--- config.mk ---
export PLATFORM = ihp-sg13g2
export DESIGN_NAME = game_flow_ctrl
export DESIGN_NICKNAME = d
export VERILOG_FILES = /design/src/rtl/game_flow_ctrl.sv
export SDC_FILE = /design/constraint.sdc
export NUM_CORES = 1
export LEC_CHECK = 0
export BUFFER_PORTS_ARGS = -buffer_cell sg13g2_buf_2
export CAP_MARGIN = 20
export CORE_UTILIZATION = 28
export CTS_BUF_LIST = sg13g2_buf_2
export CTS_CLUSTER_SIZE = 8
export DETAILED_ROUTE_END_ITERATION = 10
export HOLD_SLACK_MARGIN = 0.15
export PLACE_DENSITY_LB_ADDON = 0.1
export RECOVER_POWER = 100
export SKIP_CTS_REPAIR_TIMING = 1
export SYNTH_ARGS = -nofsm -noshare
export SYNTH_HDL_FRONTEND = slang
export SYNTH_SLANG_ARGS = --single-unit
--- constraint.sdc ---
create_clock -name clk10 -period 1.6 [get_ports clk10]
set_clock_uncertainty 0.15 [all_clocks]
set_input_delay 0 -clock clk10 [delete_from_list [all_inputs] [get_ports clk10]]
set_output_delay 0 -clock clk10 [all_outputs]
set_load 0.03 [all_outputs]
--- src/rtl/game_flow_ctrl.sv ---
// ---------------------------------------------------------------------------
// game_flow_ctrl
// Top-level game sequencer for the Flappy Bird datapath, clocked on the 10 Hz
// game tick. It walks IDLE -> PLAY -> HIT -> OVER -> IDLE, drives the tube
// scroller's clear/freeze inputs, gates bird physics, picks the scroll speed
// from the running score and remembers the best score since reset.
//
// Ports:
//   clk10      in   game tick clock, all logic on posedge
//   clr        in   asynchronous active-low reset
//   btn        in   flap/start button level (already synchronous to clk10)
//   collision  in   bird overlaps a tube or the ground
//   score      in   running score from the tube scroller (8 bit)
//   state      out  00 IDLE, 01 PLAY, 10 HIT, 11 OVER
//   tube_clr   out  active-low clear to the tube scroller
//   game_end   out  freezes the tube scroller when high
//   bird_en    out  enables bird physics
//   speed_lvl  out  scroll speed select, 0..MAX_SPEED
//   high_score out  best score since reset
// ---------------------------------------------------------------------------
module game_flow_ctrl #(
    parameter int HIT_TICKS  = 10,
    parameter int SPEED_STEP = 10,
    parameter int MAX_SPEED  = 3
) (
    input  logic       clk10,
    input  logic       clr,
    input  logic       btn,
    input  logic       collision,
    input  logic [7:0] score,
    output logic [1:0] state,
    output logic       tube_clr,
    output logic       game_end,
    output logic       bird_en,
    output logic [1:0] speed_lvl,
    output logic [7:0] high_score
);

    typedef enum logic [1:0] {
        ST_IDLE = 2'b00,
        ST_PLAY = 2'b01,
        ST_HIT  = 2'b10,
        ST_OVER = 2'b11
    } state_t;

    localparam logic [7:0] HIT_LAST  = 8'(HIT_TICKS - 1);
    localparam logic [1:0] SPEED_MAX = 2'(MAX_SPEED);
    localparam logic [9:0] STEP_W    = 10'(SPEED_STEP);

    // Score needed to leave speed level lvl; 10 bits so 3*step cannot wrap.
    function automatic logic [9:0] speed_threshold(input logic [1:0] lvl);
        return STEP_W * ({8'd0, lvl} + 10'd1);
    endfunction

    state_t     state_r;
    state_t     state_nxt_s;
    logic       btn_q_r;
    logic       press_s;
    logic [7:0] hit_cnt_r;
    logic [7:0] hit_cnt_nxt_s;
    logic [1:0] speed_r;
    logic [1:0] speed_nxt_s;
    logic [7:0] high_r;
    logic [7:0] high_nxt_s;
    logic       tube_clr_r;
    logic       tube_clr_nxt_s;
    logic       game_end_r;
    logic       game_end_nxt_s;
    logic       bird_en_r;
    logic       bird_en_nxt_s;

    // A held button produces exactly one press on its rising edge.
    assign press_s = btn & ~btn_q_r;

    // Next-state, hit timer and high-score update.
    always_comb begin
        state_nxt_s   = state_r;
        hit_cnt_nxt_s = 8'd0;
        high_nxt_s    = high_r;
        case (state_r)
            ST_IDLE: begin
                if (press_s) begin
                    state_nxt_s = ST_PLAY;
                end else begin
                    state_nxt_s = ST_IDLE;
                end
            end
            ST_PLAY: begin
                // Collision wins over a simultaneous press; a press alone is a
                // flap and is handled by the bird block.
                if (collision) begin
                    state_nxt_s = ST_HIT;
                    if (score > high_r) begin
                        high_nxt_s = score;
                    end else begin
                        high_nxt_s = high_r;
                    end
                end else begin
                    state_nxt_s = ST_PLAY;
                end
            end
            ST_HIT: begin
                // Inputs are ignored while the bird falls.
                if (hit_cnt_r == HIT_LAST) begin
                    state_nxt_s   = ST_OVER;
                    hit_cnt_nxt_s = 8'd0;
                end else begin
                    state_nxt_s   = ST_HIT;
                    hit_cnt_nxt_s = hit_cnt_r + 8'd1;
                end
            end
            ST_OVER: begin
                if (press_s) begin
                    state_nxt_s = ST_IDLE;
                end else begin
                    state_nxt_s = ST_OVER;
                end
            end
            default: begin
                state_nxt_s = ST_IDLE;
            end
        endcase
    end

    // Speed level: one step per tick while playing, zero whenever idle.
    always_comb begin
        speed_nxt_s = speed_r;
        if (state_nxt_s == ST_IDLE) begin
            speed_nxt_s = 2'd0;
        end else if ((state_r == ST_PLAY) && (speed_r < SPEED_MAX) &&
                     ({2'b00, score} >= speed_threshold(speed_r))) begin
            speed_nxt_s = speed_r + 2'd1;
        end else begin
            speed_nxt_s = speed_r;
        end
    end

    // Moore output decode of the upcoming state, so the outputs can be
    // registered alongside the state and still change on the same edge.
    always_comb begin
        tube_clr_nxt_s = 1'b0;
        game_end_nxt_s = 1'b1;
        bird_en_nxt_s  = 1'b0;
        case (state_nxt_s)
            ST_IDLE: begin
                tube_clr_nxt_s = 1'b0;
                game_end_nxt_s = 1'b1;
                bird_en_nxt_s  = 1'b0;
            end
            ST_PLAY: begin
                tube_clr_nxt_s = 1'b1;
                game_end_nxt_s = 1'b0;
                bird_en_nxt_s  = 1'b1;
            end
            ST_HIT: begin
                tube_clr_nxt_s = 1'b1;
                game_end_nxt_s = 1'b1;
                bird_en_nxt_s  = 1'b1;
            end
            ST_OVER: begin
                // Tubes stay on screen, bird physics stops.
                tube_clr_nxt_s = 1'b1;
                game_end_nxt_s = 1'b1;
                bird_en_nxt_s  = 1'b0;
            end
            default: begin
                tube_clr_nxt_s = 1'b0;
                game_end_nxt_s = 1'b1;
                bird_en_nxt_s  = 1'b0;
            end
        endcase
    end

    // State, counters and registered outputs; clr forces the IDLE picture.
    always_ff @(posedge clk10 or negedge clr) begin
        if (!clr) begin
            state_r    <= ST_IDLE;
            btn_q_r    <= 1'b0;
            hit_cnt_r  <= 8'd0;
            speed_r    <= 2'd0;
            high_r     <= 8'd0;
            tube_clr_r <= 1'b0;
            game_end_r <= 1'b1;
            bird_en_r  <= 1'b0;
        end else begin
            state_r    <= state_nxt_s;
            btn_q_r    <= btn;
            hit_cnt_r  <= hit_cnt_nxt_s;
            speed_r    <= speed_nxt_s;
            high_r     <= high_nxt_s;
            tube_clr_r <= tube_clr_nxt_s;
            game_end_r <= game_end_nxt_s;
            bird_en_r  <= bird_en_nxt_s;
        end
    end

    assign state      = state_r;
    assign tube_clr   = tube_clr_r;
    assign game_end   = game_end_r;
    assign bird_en    = bird_en_r;
    assign speed_lvl  = speed_r;
    assign high_score = high_r;

endmodule

Yosys cells after proc, flatten, opt, wreduce, memory -nomap -nowiden
Index checks and enable logic that the tools add are counted.

Bits in registers: 24. Word-level logic and storage cells: 46.

Add/subtract/negate cells: 3. $mul: 1. Order comparisons: 3. Eq/ne operators: 7. Muxes and demuxes: 12. Bitwise logic cells: 2. Reductions and logical operators: 10.

Operator list (number): $mux W8 (2); $add A8 B1 Y8 const B (1); $eq A2 B2 Y1 const B (4); $eq A8 B4 Y1 const B (1); $ge A8 B7 Y1 (1); $gt A8 B8 Y1 (1); $mux W2 (4); $pmux W2 S4 (1); $mul A3 B3 Y6 const A (1); $pmux W1 S2 (3); $reduce_or A3 Y1 (2); $eq A2 B1 Y1 const B (2); $logic_not A2 Y1 (2); $reduce_or A2 Y1 (2); $add A2 B1 Y3 const B (1); $reduce_and A3 Y1 (1); $add A2 B1 Y2 const B (1); $logic_and A1 B1 Y1 (2); $lt A2 B2 Y1 const B (1); $mux W1 (2); $reduce_bool A2 Y1 (1); $and A1 B1 Y1 (1); $not A1 Y1 (1).

Logic depth before layout (Yosys ltp)
Gate-level depths: netlist (run 1).

Depth in word-level cells: 7. Gate-level depth with buffers: 6. Depth with buffers taken out: 6.

Worst setup path before layout (run 1)
No wires, ideal clock.

Kind: reg-to-reg. Start point: reg high_r[7], in the netlist high_score[7]. End point: reg high_r[3], in the netlist high_score[3]. Library setup time: 0.118 ns. Arrival: 1.085 ns. Data required time: 1.332 ns. Path slack: 0.247 ns. Stages on the path, launching flop included: 7. Period minus slack after synthesis: 1.353 ns. Cells stage by stage: dfrbpq_1 -> xnor2_1 -> nand4_1 -> or4_1 -> nand3_1 -> a21oi_2 -> mux2_1.

Word-level cells in the longest chain between the ends: 2.

RTL lines: start, declared (RTL line 63) `logic [7:0] high_r;`; start signal, assigned (RTL line 190) `high_r <= high_nxt_s;`; $gt A8 B8 Y1 (RTL line 93) `if (score > high_r) begin`; $reduce_and A3 Y1 (no source line).

No other way between the ends. A chain may end at the register's enable or synchronous reset.

Worst setup path in the final report (run 1)
Start point: in score[1]. End point: reg high_r[5], in the netlist high_score[5].

Word-level cells in the longest chain between the ends: 2.

RTL lines: start, declared (RTL line 30) `input logic [7:0] score,`; $gt A8 B8 Y1 (RTL line 93); $reduce_and A3 Y1 (no source line).

No other way between the ends.

==> results of run 1 <==
[kinds of logic (layout without fill, tap and decap cells)]
| kind of cell | count (synthesis) | count (layout) | synth area share |
|---|---|---|---|
| XOR/XNOR | 14 | 14 | 0.0914 |
| flip-flops | 24 | 24 | 0.529 |
| AO/OA/AOI/OAI | 21 | 21 | 0.0938 |
| multiplexers | 7 | 7 | 0.0571 |
| buffers and inverters | 11 | 57 | 0.0278 |
| AND/OR/NAND/NOR | 50 | 50 | 0.201 |
[worst paths after layout]
path                                           start                        end  slack, ns  cells after the start
max reg2reg                high_score[7]$_DFFE_PN0P_  high_score[5]$_DFFE_PN0P_       0.18                      6
min in group asynchronous                        clr  high_score[6]$_DFFE_PN0P_       0.33                      2
max                                         score[1]  high_score[5]$_DFFE_PN0P_       0.18                      8
min reg2reg                   hit_cnt_r[0]$_DFF_PN0_     hit_cnt_r[0]$_DFF_PN0_       0.17                      1
min                           hit_cnt_r[0]$_DFF_PN0_     hit_cnt_r[0]$_DFF_PN0_       0.17                      1
max in group asynchronous                        clr  high_score[5]$_DFFE_PN0P_       0.66                      3
[per-stage QoR]
stage / hold slack [ns] / utilization / setup slack, ns
CTS: -0.277 / 0.327 / 0.148
global route: 0.217 / 0.349 / 0.0674
finish: 0.170 / 0.349 / 0.177
detailed placement: -0.0504 / 0.321 / 0.177
global placement: -0.0518 / 0.321 / 0.206
floorplan: -0.118 / - / 0.247
[layer usage]
layer,vias to the layer above,share of wire
Metal3,6,0.40
Metal5,-,0
Metal1,544,-
Metal2,436,0.59
Metal4,0,0.0046
[flip-flops by register name, indices dropped and copies added, names as in the netlist]
| signal | flops |
|---|---|
| state | 2 |
| high_score | 8 |
| tube_clr | 1 |
| speed_lvl | 2 |
| bird_en | 1 |
| btn_q_r | 1 |
| game_end | 1 |
| hit_cnt_r | 8 |
[worst max-delay path, stage by stage]
cell and delay [ns]:
dlygate4sd3_1 0.36, buf_1 0.13, xnor2_1 0.12, nand3b_1 0.06, or4_1 0.09, nand3_1 0.14, a21oi_2 0.25, mux2_1 0.22
[area by class of cell]
| cell class | instances | area share |
|---|---|---|
| Clock buffer | 5 | 0.0169 |
| Multi-Input combinational cell | 92 | 0.366 |
| Inverter | 10 | 0.0202 |
| Timing Repair Buffer | 42 | 0.160 |
| Sequential cell | 24 | 0.437 |
[cells in the final DEF (no fill, tap or decap), types with 3 or more instances in the layout]
cell type and n:
nand4_1 3, buf_1 21, nand3_1 4, a21oi_1 6
nor3_1 4, buf_2 14, nor2b_1 5, xnor2_1 9
dlygate4sd3_1 12, o21ai_1 10, nor2_1 14, nand2_1 5
mux2_1 7, xor2_1 5, dfrbpq_1 24, inv_1 10
nand2b_1 6
[power groups by stage]
| stage | clock network, mW | registers, mW | logic (mW) |
|---|---|---|---|
| after detailed placement | 0 | 1.21 | 0.678 |
| after CTS | 0.193 | 1.20 | 0.682 |
| after global placement | 0 | 1.21 | 0.677 |
| after floorplan | 0 | 1.33 | 0.314 |
| final | 0.183 | 1.19 | 0.650 |
| after global routing | 0.216 | 1.22 | 0.725 |
==> run summary, run 1 <==
Max frequency: 703 MHz
Pwr/cell area: 753 nW/um^2
Power Total: 2.03 mW
Psw: 0.623 mW
Row count: 23
Top-count cell post-synth: dfrbpq_1
Max-fanout violation count: 0
Share of layout cells above drive strength 1: 0.0925
First DRT Iteration DRCs: 50
Crit path max fanout: 7
DRT antenna net count: 0
Leakage: 324 nW
Drt drc: 0
Metal4 Routed Length: 19 um
Tmin final: 1.42 ns
DP HPWL: 3.27 mm
Worst skew pair latency: 0.20 ns
Critical Path AT: 1.36 ns
Maximum clock insertion buffer count: 2
Metal2 WL: 2.46 mm
Layout net count: 187
# Max-Cap Violations: 0
Setup TNS: 0 ns
Final WL: 4.14 mm
RSZ-0062 raised after global routing: false
Port Buffers: 26
Design Area, Final: 2690 um^2
Die H: 124 um
Main synth FF type: dfrbpq_1
CTS tree: built
Cell count after synthesis: 127
Post-DP Area: 2480 um^2
Most frequent cells after synthesis: dfrbpq_1 (24), nor2_1 (14), inv_1 (10), o21ai_1 (10), xnor2_1 (9)
Final cell count without fillers: 173
Sequential Area: 1180 um^2
Worst vdd ir: 3900 uV
Multi-input combinational cell area: 985 um^2
Total grt overflow: 0
Worst Path Required: 1.54 ns
Clk pin slew, worst setup/hold paths: 0.06 ns
DR vias/cell: 5.70
Chip width: 124 um
Die ar.: 15400 um^2
Metal2 global-route usage: 0.110
IO Pins: 27
Vias in the first global route: 1091
Overall Global Routing Usage: 0.0402
Area of the core: 7720 um^2
TritonCTS Buffers: 5
Setup Crit Path Kind: in -> reg
Worst Hold Class: reg -> reg
CP startpoint kind: primary input
GR Metal4 Demand/Resource: 0
Initial Util: 0.288
Sequential share of the synthesized area: 0.529
Slew HR: 0.876
Via count: 986
Drt first pass iters: 4
Gate power share: 0.321
Final setup viols: 0
Slew Limit Fails: 0
Status: completed
Synth top area share: 0.529
Yosys Warn Count: 1
Largest area contributor in the netlist: dfrbpq_1
Switching share of total power: 0.308
Area grow syn2layout: 21.1%
Avg Inst Size Synth: 17.5 um^2
Gr busiest metal: Metal2
Fill cells: 517
WL/cell: 23.9 um
Metal3 WL: 1.66 mm
Distinct cells, synth: 27
Final Hold Viols: 0
CTS Sinks: 24
Power share of the clock group: 0.091
Cell Area, Synth: 2220 um^2
Metal3 usage: 0.0574
P_int: 1.40 mW
GP Congestion: 0.488
Root buffer cell: buf_2
Worst setup EP type: flip-flop
Post-Place Cells: 156
Diodes inserted: 0
Seq pwr share: 0.588
Tcrit/Tclk final: 0.889
Tap Cells: 0
Global-route wire length before repair: 6.80 mm
Pin slew with the least headroom to its limit: 0.310 ns
Post-synthesis register bit count: 24
Htree depth: 2
Post-Syn Nets: 139
Largest cells by area after synthesis: dfrbpq_1 (53%), xnor2_1 (5.9%), mux2_1 (5.7%)
Pin count of the biggest net entering global routing: 9
Initial antenna violation count: 0
No activity file was read; power rests on OpenSTA's default activity.
==> run 2, diff against run 1 <==
- CTS_CLUSTER_SIZE: 8 -> 5
- SETUP_SLACK_MARGIN: unset -> 0.5
==> run summary, run 2 (same netlist as run 1, synthesis figures left out) <==
Metal2 global-route usage: 0.0918 (-0.0183)
Worst skew pair latency: 0.21 ns (about the same)
Worst Path Required: 1.55 ns (about the same)
Pin slew with the least headroom to its limit: 0.229 ns (-0.0813 ns)
Metal3 usage: 0.0636 (+0.00618)
Design Area, Final: 2870 um^2 (+6.7%)
Worst setup EP type: flip-flop
Crit path max fanout: 7 (unchanged)
Tmin final: 1.36 ns (-0.0634 ns)
CP startpoint kind: flip-flop
Most frequent cells in the layout: buf_1 (35), buf_2 (19), dfrbpq_1 (16)
Tcrit/Tclk final: 0.850 (-0.0396)
Commonest non-fill, non-tap cell in the layout: buf_1
Gr busiest metal: Metal2
DR vias/cell: 5.46 (-4.1%)
Post-DP Area: 2490 um^2 (+0.44%)
CP delay by family, top: simple AND/OR/NAND/NOR gates
Pin count of the biggest net entering global routing: 9 (unchanged)
Final Hold Viols: 5 (+5)
WL/cell: 22.9 um (-4.5%)
Critical Path AT: 1.31 ns (-0.05 ns)
Critical R2R Launch: high_score[7]$_DFFE_PN0P_
GR Metal4 Demand/Resource: 0 (unchanged)
Chip width: 124 um (unchanged)
Sum of buffers and inverters on the critical path: 1 (-1)
Share of layout cells above drive strength 1: 0.167 (+0.0742)
Die H: 124 um (unchanged)
Area grow syn2layout: 29.1%
Maximum clock insertion buffer count: 2 (unchanged)
Drt first pass iters: 4 (unchanged)
R2R cell count: 7 (+1)
First DRT Iteration DRCs: 30 (-40%)
Hold slack: -0.140 ns (-0.311 ns)
Hold depth: 2 (+1)
Most frequent cell on the critical path: a21oi_1
Via count: 1049 (+6.4%)
Leakage: 311 nW (-3.9%)
Violated checks: negative hold slack
GP Congestion: 0.502 (+2.8%)
Tap Cells: 0 (unchanged)
Setup TNS: 0 ns (unchanged)
Multi-input combinational cell area: 994 um^2 (+0.92%)
# Max-Cap Violations: 0 (unchanged)
Final setup viols: 0 (unchanged)
Overall Global Routing Usage: 0.0380 (-0.00217)
Drt drc: 0 (unchanged)
DP HPWL: 3.15 mm (-3.8%)
RR Endpoint: high_score[4]$_DFFE_PN0P_
Port Buffers: 26 (unchanged)
Clk pin slew, worst setup/hold paths: 0.07 ns (about the same)
CTS tree: built
Pwr/cell area: 747 nW/um^2 (-0.77%)
Status: finished, violations left
Max-fanout violation count: 0 (unchanged)
Vias in the first global route: 1013 (-7.1%)
Htree depth: 2 (unchanged)
IO Pins: 27 (unchanged)
TritonCTS Buffers: 5 (unchanged)
Slew Limit Fails: 0 (unchanged)
Row count: 23 (unchanged)
Worst vdd ir: 2970 uV (-24%)
CTS Sinks: 24 (unchanged)
Max frequency: 735 MHz (+4.7%)
Diodes inserted: 0 (unchanged)
Setup Crit Path Kind: reg -> reg
Total grt overflow: 0 (unchanged)
Crit-path max cell delay: 0.23 ns (-0.13 ns)
Final WL: 4.39 mm (+6.0%)
Initial antenna violation count: 0 (unchanged)
Internal reg-to-reg setup slack: 0.24 ns (+0.06 ns)
Fill cells: 524 (+1.4%)
Die ar.: 15400 um^2 (unchanged)
RSZ-0062 raised after global routing: true
Initial Util: 0.288 (unchanged)
Slew HR: 0.909 (+0.0324)
CP max-delay cell: dfrbpq_1
WHS Endpoint: high_score[6]$_DFFE_PN0P_
Global-route wire length before repair: 6.33 mm (-6.9%)
Cells along the critical path: xnor2_1 > nand4_1 > a21oi_1 > nand2b_1 > a21oi_1 > buf_8 > mux2_1
Layout net count: 203 (+8.6%)
DRT antenna net count: 0 (unchanged)
Area of the core: 7720 um^2 (unchanged)
HP Start: score[6]
Root buffer cell: buf_2
Sequential Area: 1190 um^2 (+1.2%)
Worst Hold Class: in -> reg
## run 2: per-layer routing
layer	vias up	wire, um
Metal2	467	2430
Metal3	6	1930
Metal4	0	34
Metal5	-	0
Metal1	576	-
## run 2: report_power, final
part | switching (mW) | internal (mW)
logic | 0.408 | 0.305
registers | 0.108 | 1.09
clock network | 0.135 | 0.0983
total | 0.651 | 1.49
## run 2: worst reg2reg max path, delay by kind of cell, from the launching register on
| kind | cells | stage delay (ns) |
|---|---|---|
| xor gates and xnor gates | 1 | 0.10 |
| muxes | 1 | 0.15 |
| and+or+nand+nor | 2 | 0.27 |
| buffers and inverters | 1 | 0.12 |
| DFF | 1 | 0.23 |
| AOI/OAI and AO/OA | 2 | 0.24 |
## run 2: worst max-delay path by stage
stage	from	end	cells after the start
after floorplan	high_score[7]$_DFFE_PN0P_	high_score[3]$_DFFE_PN0P_	6
after global placement	high_score[7]$_DFFE_PN0P_	high_score[2]$_DFFE_PN0P_	6
after detailed placement	high_score[7]$_DFFE_PN0P_	high_score[3]$_DFFE_PN0P_	6
after CTS	high_score[7]$_DFFE_PN0P_	high_score[1]$_DFFE_PN0P_	6
after global routing	high_score[7]$_DFFE_PN0P_	high_score[3]$_DFFE_PN0P_	7
final	high_score[7]$_DFFE_PN0P_	high_score[4]$_DFFE_PN0P_	7
## run 2: area by class of cell
class / count / area share
clock buffer: 8 / 0.0253
timing repair buffer: 58 / 0.194
multi-input combinational: 92 / 0.346
sequential: 24 / 0.415
inverter: 10 / 0.0196
## run 2: metrics by stage
| stage | util | hold WS [ns] | instances | total power [mW] | worst slack (ns) |
|---|---|---|---|---|---|
| global placement | 0.323 | -0.0534 | 156 | 1.89 | 0.227 |
| global route | 0.372 | -0.164 | 192 | 2.27 | 0.163 |
| floorplan | - | -0.118 | 127 | 1.66 | 0.324 |
| finish | 0.372 | -0.140 | 192 | 2.14 | 0.240 |
| CTS | 0.332 | -0.289 | 164 | 2.12 | 0.186 |
| detailed placement | 0.323 | -0.0526 | 156 | 1.90 | 0.201 |
==> run 3, diff against run 2 <==
- clock period: 1.6 -> 1.3 ns (I/O delays scaled with it)
==> run summary, run 3 (same netlist as run 1, synthesis figures left out) <==
Status: finished, violations left
Violated checks: negative hold slack
Vias in the first global route: 1064 (+5.0%)
Worst Hold Class: in -> reg
# Max-Cap Violations: 0 (unchanged)
Tmin final: 1.29 ns (-0.0727 ns)
Area of the core: 7720 um^2 (unchanged)
Critical Path AT: 1.23 ns (-0.08 ns)
Max frequency: 777 MHz (+5.7%)
Worst vdd ir: 5850 uV (+97%)
Fill cells: 508 (-3.1%)
Tap Cells: 0 (unchanged)
Design Area, Final: 3120 um^2 (+8.6%)
CTS Sinks: 24 (unchanged)
DP HPWL: 3.26 mm (+3.5%)
Worst Path Required: 1.24 ns (-0.31 ns)
Drt drc: 0 (unchanged)
Metal2 WL: 2.63 mm (+8.6%)
Share of layout cells above drive strength 1: 0.352 (+0.185)
Total grt overflow: 0 (unchanged)
Metal3 WL: 1.93 mm (+0.36%)
Pwr/cell area: 924 nW/um^2 (+24%)
Port Buffers: 26 (unchanged)
Metal4 Routed Length: 15 um (-56%)
DR vias/cell: 5.54 (+1.4%)
Die ar.: 15400 um^2 (unchanged)
Final worst slack: 0.0131 ns (-0.227 ns)
Initial antenna violation count: 0 (unchanged)
CTS tree: built
Crit path max fanout: 7 (unchanged)
CP startpoint kind: flip-flop
Final WL: 4.58 mm (+4.5%)
Tcrit/Tclk final: 0.990 (+0.140)
Diodes inserted: 0 (unchanged)
Root buffer cell: buf_2
Initial Util: 0.288 (unchanged)
Htree depth: 2 (unchanged)
Post-DP Area: 2590 um^2 (+4.0%)
Die H: 124 um (unchanged)
Clk pin slew, worst setup/hold paths: 0.07 ns (about the same)
Drt first pass iters: 4 (unchanged)
Via count: 1103 (+5.1%)
Max-fanout violation count: 0 (unchanged)
Area grow syn2layout: 40.2%
Hold slack: -0.109 ns (+0.0311 ns)
IO Pins: 27 (unchanged)
Leakage: 302 nW (-2.8%)
GP Congestion: 0.492 (-1.9%)
Row count: 23 (unchanged)
Pre-CTS WS: -0.0347 ns (-0.236 ns)
Worst skew pair latency: 0.20 ns (about the same)
Setup Crit Path Kind: reg -> reg
DRT antenna net count: 0 (unchanged)
Final Hold Viols: 5 (unchanged)
Pin slew with the least headroom to its limit: 0.255 ns (+0.0261 ns)
Worst setup EP type: flip-flop
Pin count of the biggest net entering global routing: 9 (unchanged)
WL/cell: 23.0 um (+0.79%)
Slew Limit Fails: 0 (unchanged)
TritonCTS Buffers: 5 (unchanged)
Maximum clock insertion buffer count: 2 (unchanged)
Most frequent cells in the layout: buf_1 (30), buf_2 (26), dfrbpq_2 (14)
Commonest non-fill, non-tap cell in the layout: buf_1
RSZ-0062 raised after global routing: true
Chip width: 124 um (unchanged)
First DRT Iteration DRCs: 41 (+37%)
Final setup viols: 0 (unchanged)
Setup TNS: 0 ns (unchanged)
Overall Global Routing Usage: 0.0398 (+0.00177)
Layout net count: 212 (+4.4%)
Slew HR: 0.898 (-0.0104)
Global-route wire length before repair: 6.79 mm (+7.3%)
==> run 3: cell count changes in the layout (fill, tap and decap cells not counted), moves of 5 or more <==
cell      before  now
buf_2         19   26
dfrbpq_2       8   14
a21oi_1        7    2
dfrbpq_1      16   10
buf_1         35   30
a21oi_2        0    5
buf_8          1    8
==> run 3: stage by stage <==
stage	hold slack, ns	cells	util	power [mW]
floorplan	-0.118	127	-	2.09
global placement	-0.0538	163	0.336	2.39
detailed placement	-0.0512	163	0.336	2.39
CTS	-0.279	169	0.343	2.64
global route	-0.138	199	0.404	3.04
finish	-0.109	199	0.404	2.88
==> run 3: where the power goes <==
part | switching [mW] | total [mW] | internal, mW
clock network | 0.157 | 0.249 | 0.0919
logic | 0.571 | 1.15 | 0.579
registers | 0.126 | 1.48 | 1.35
==> run 3: metal layers <==
layer / GRT usage / vias to the layer above / share of wire
Metal2: 0.103 / 500 / 0.57
Metal5: 0 / - / 0
Metal4: 0 / 0 / 0.0033
Metal1: - / 595 / -
Metal3: 0.0615 / 8 / 0.42
==> run 3: area by class of cell <==
class,instances,area (um^2),share of cell area
multi-input cells,92,1060,0.341
inverters,10,65.3,0.0210
flip-flops and latches,24,1200,0.385
repair buffers,67,735,0.236
clock buffers,6,54.4,0.0175
==> run 3: worst paths after layout <==
path / startpoint / to / slack (ns) / cells past startpoint
hold / removal: score[2] / high_score[2]$_DFFE_PN0P_ / -0.11 / 2
min in group asynchronous: clr / speed_lvl[1]$_DFFE_PN0P_ / 0.22 / 2
hold reg to reg: speed_lvl[1]$_DFFE_PN0P_ / speed_lvl[1]$_DFFE_PN0P_ / 0.18 / 2
setup reg to reg: high_score[4]$_DFFE_PN0P_ / high_score[2]$_DFFE_PN0P_ / 0.01 / 7
max in group asynchronous: clr / high_score[1]$_DFFE_PN0P_ / 0.45 / 3
setup / recovery: high_score[4]$_DFFE_PN0P_ / high_score[2]$_DFFE_PN0P_ / 0.01 / 7
==> run 3: critical path: stages (launching register included) <==
cell and delay (ns):
dfrbpq_2 0.22, xnor2_1 0.09, nand4_1 0.16, a21oi_1 0.10
nand2b_1 0.10, a21oi_2 0.10, buf_8 0.11, mux2_1 0.16
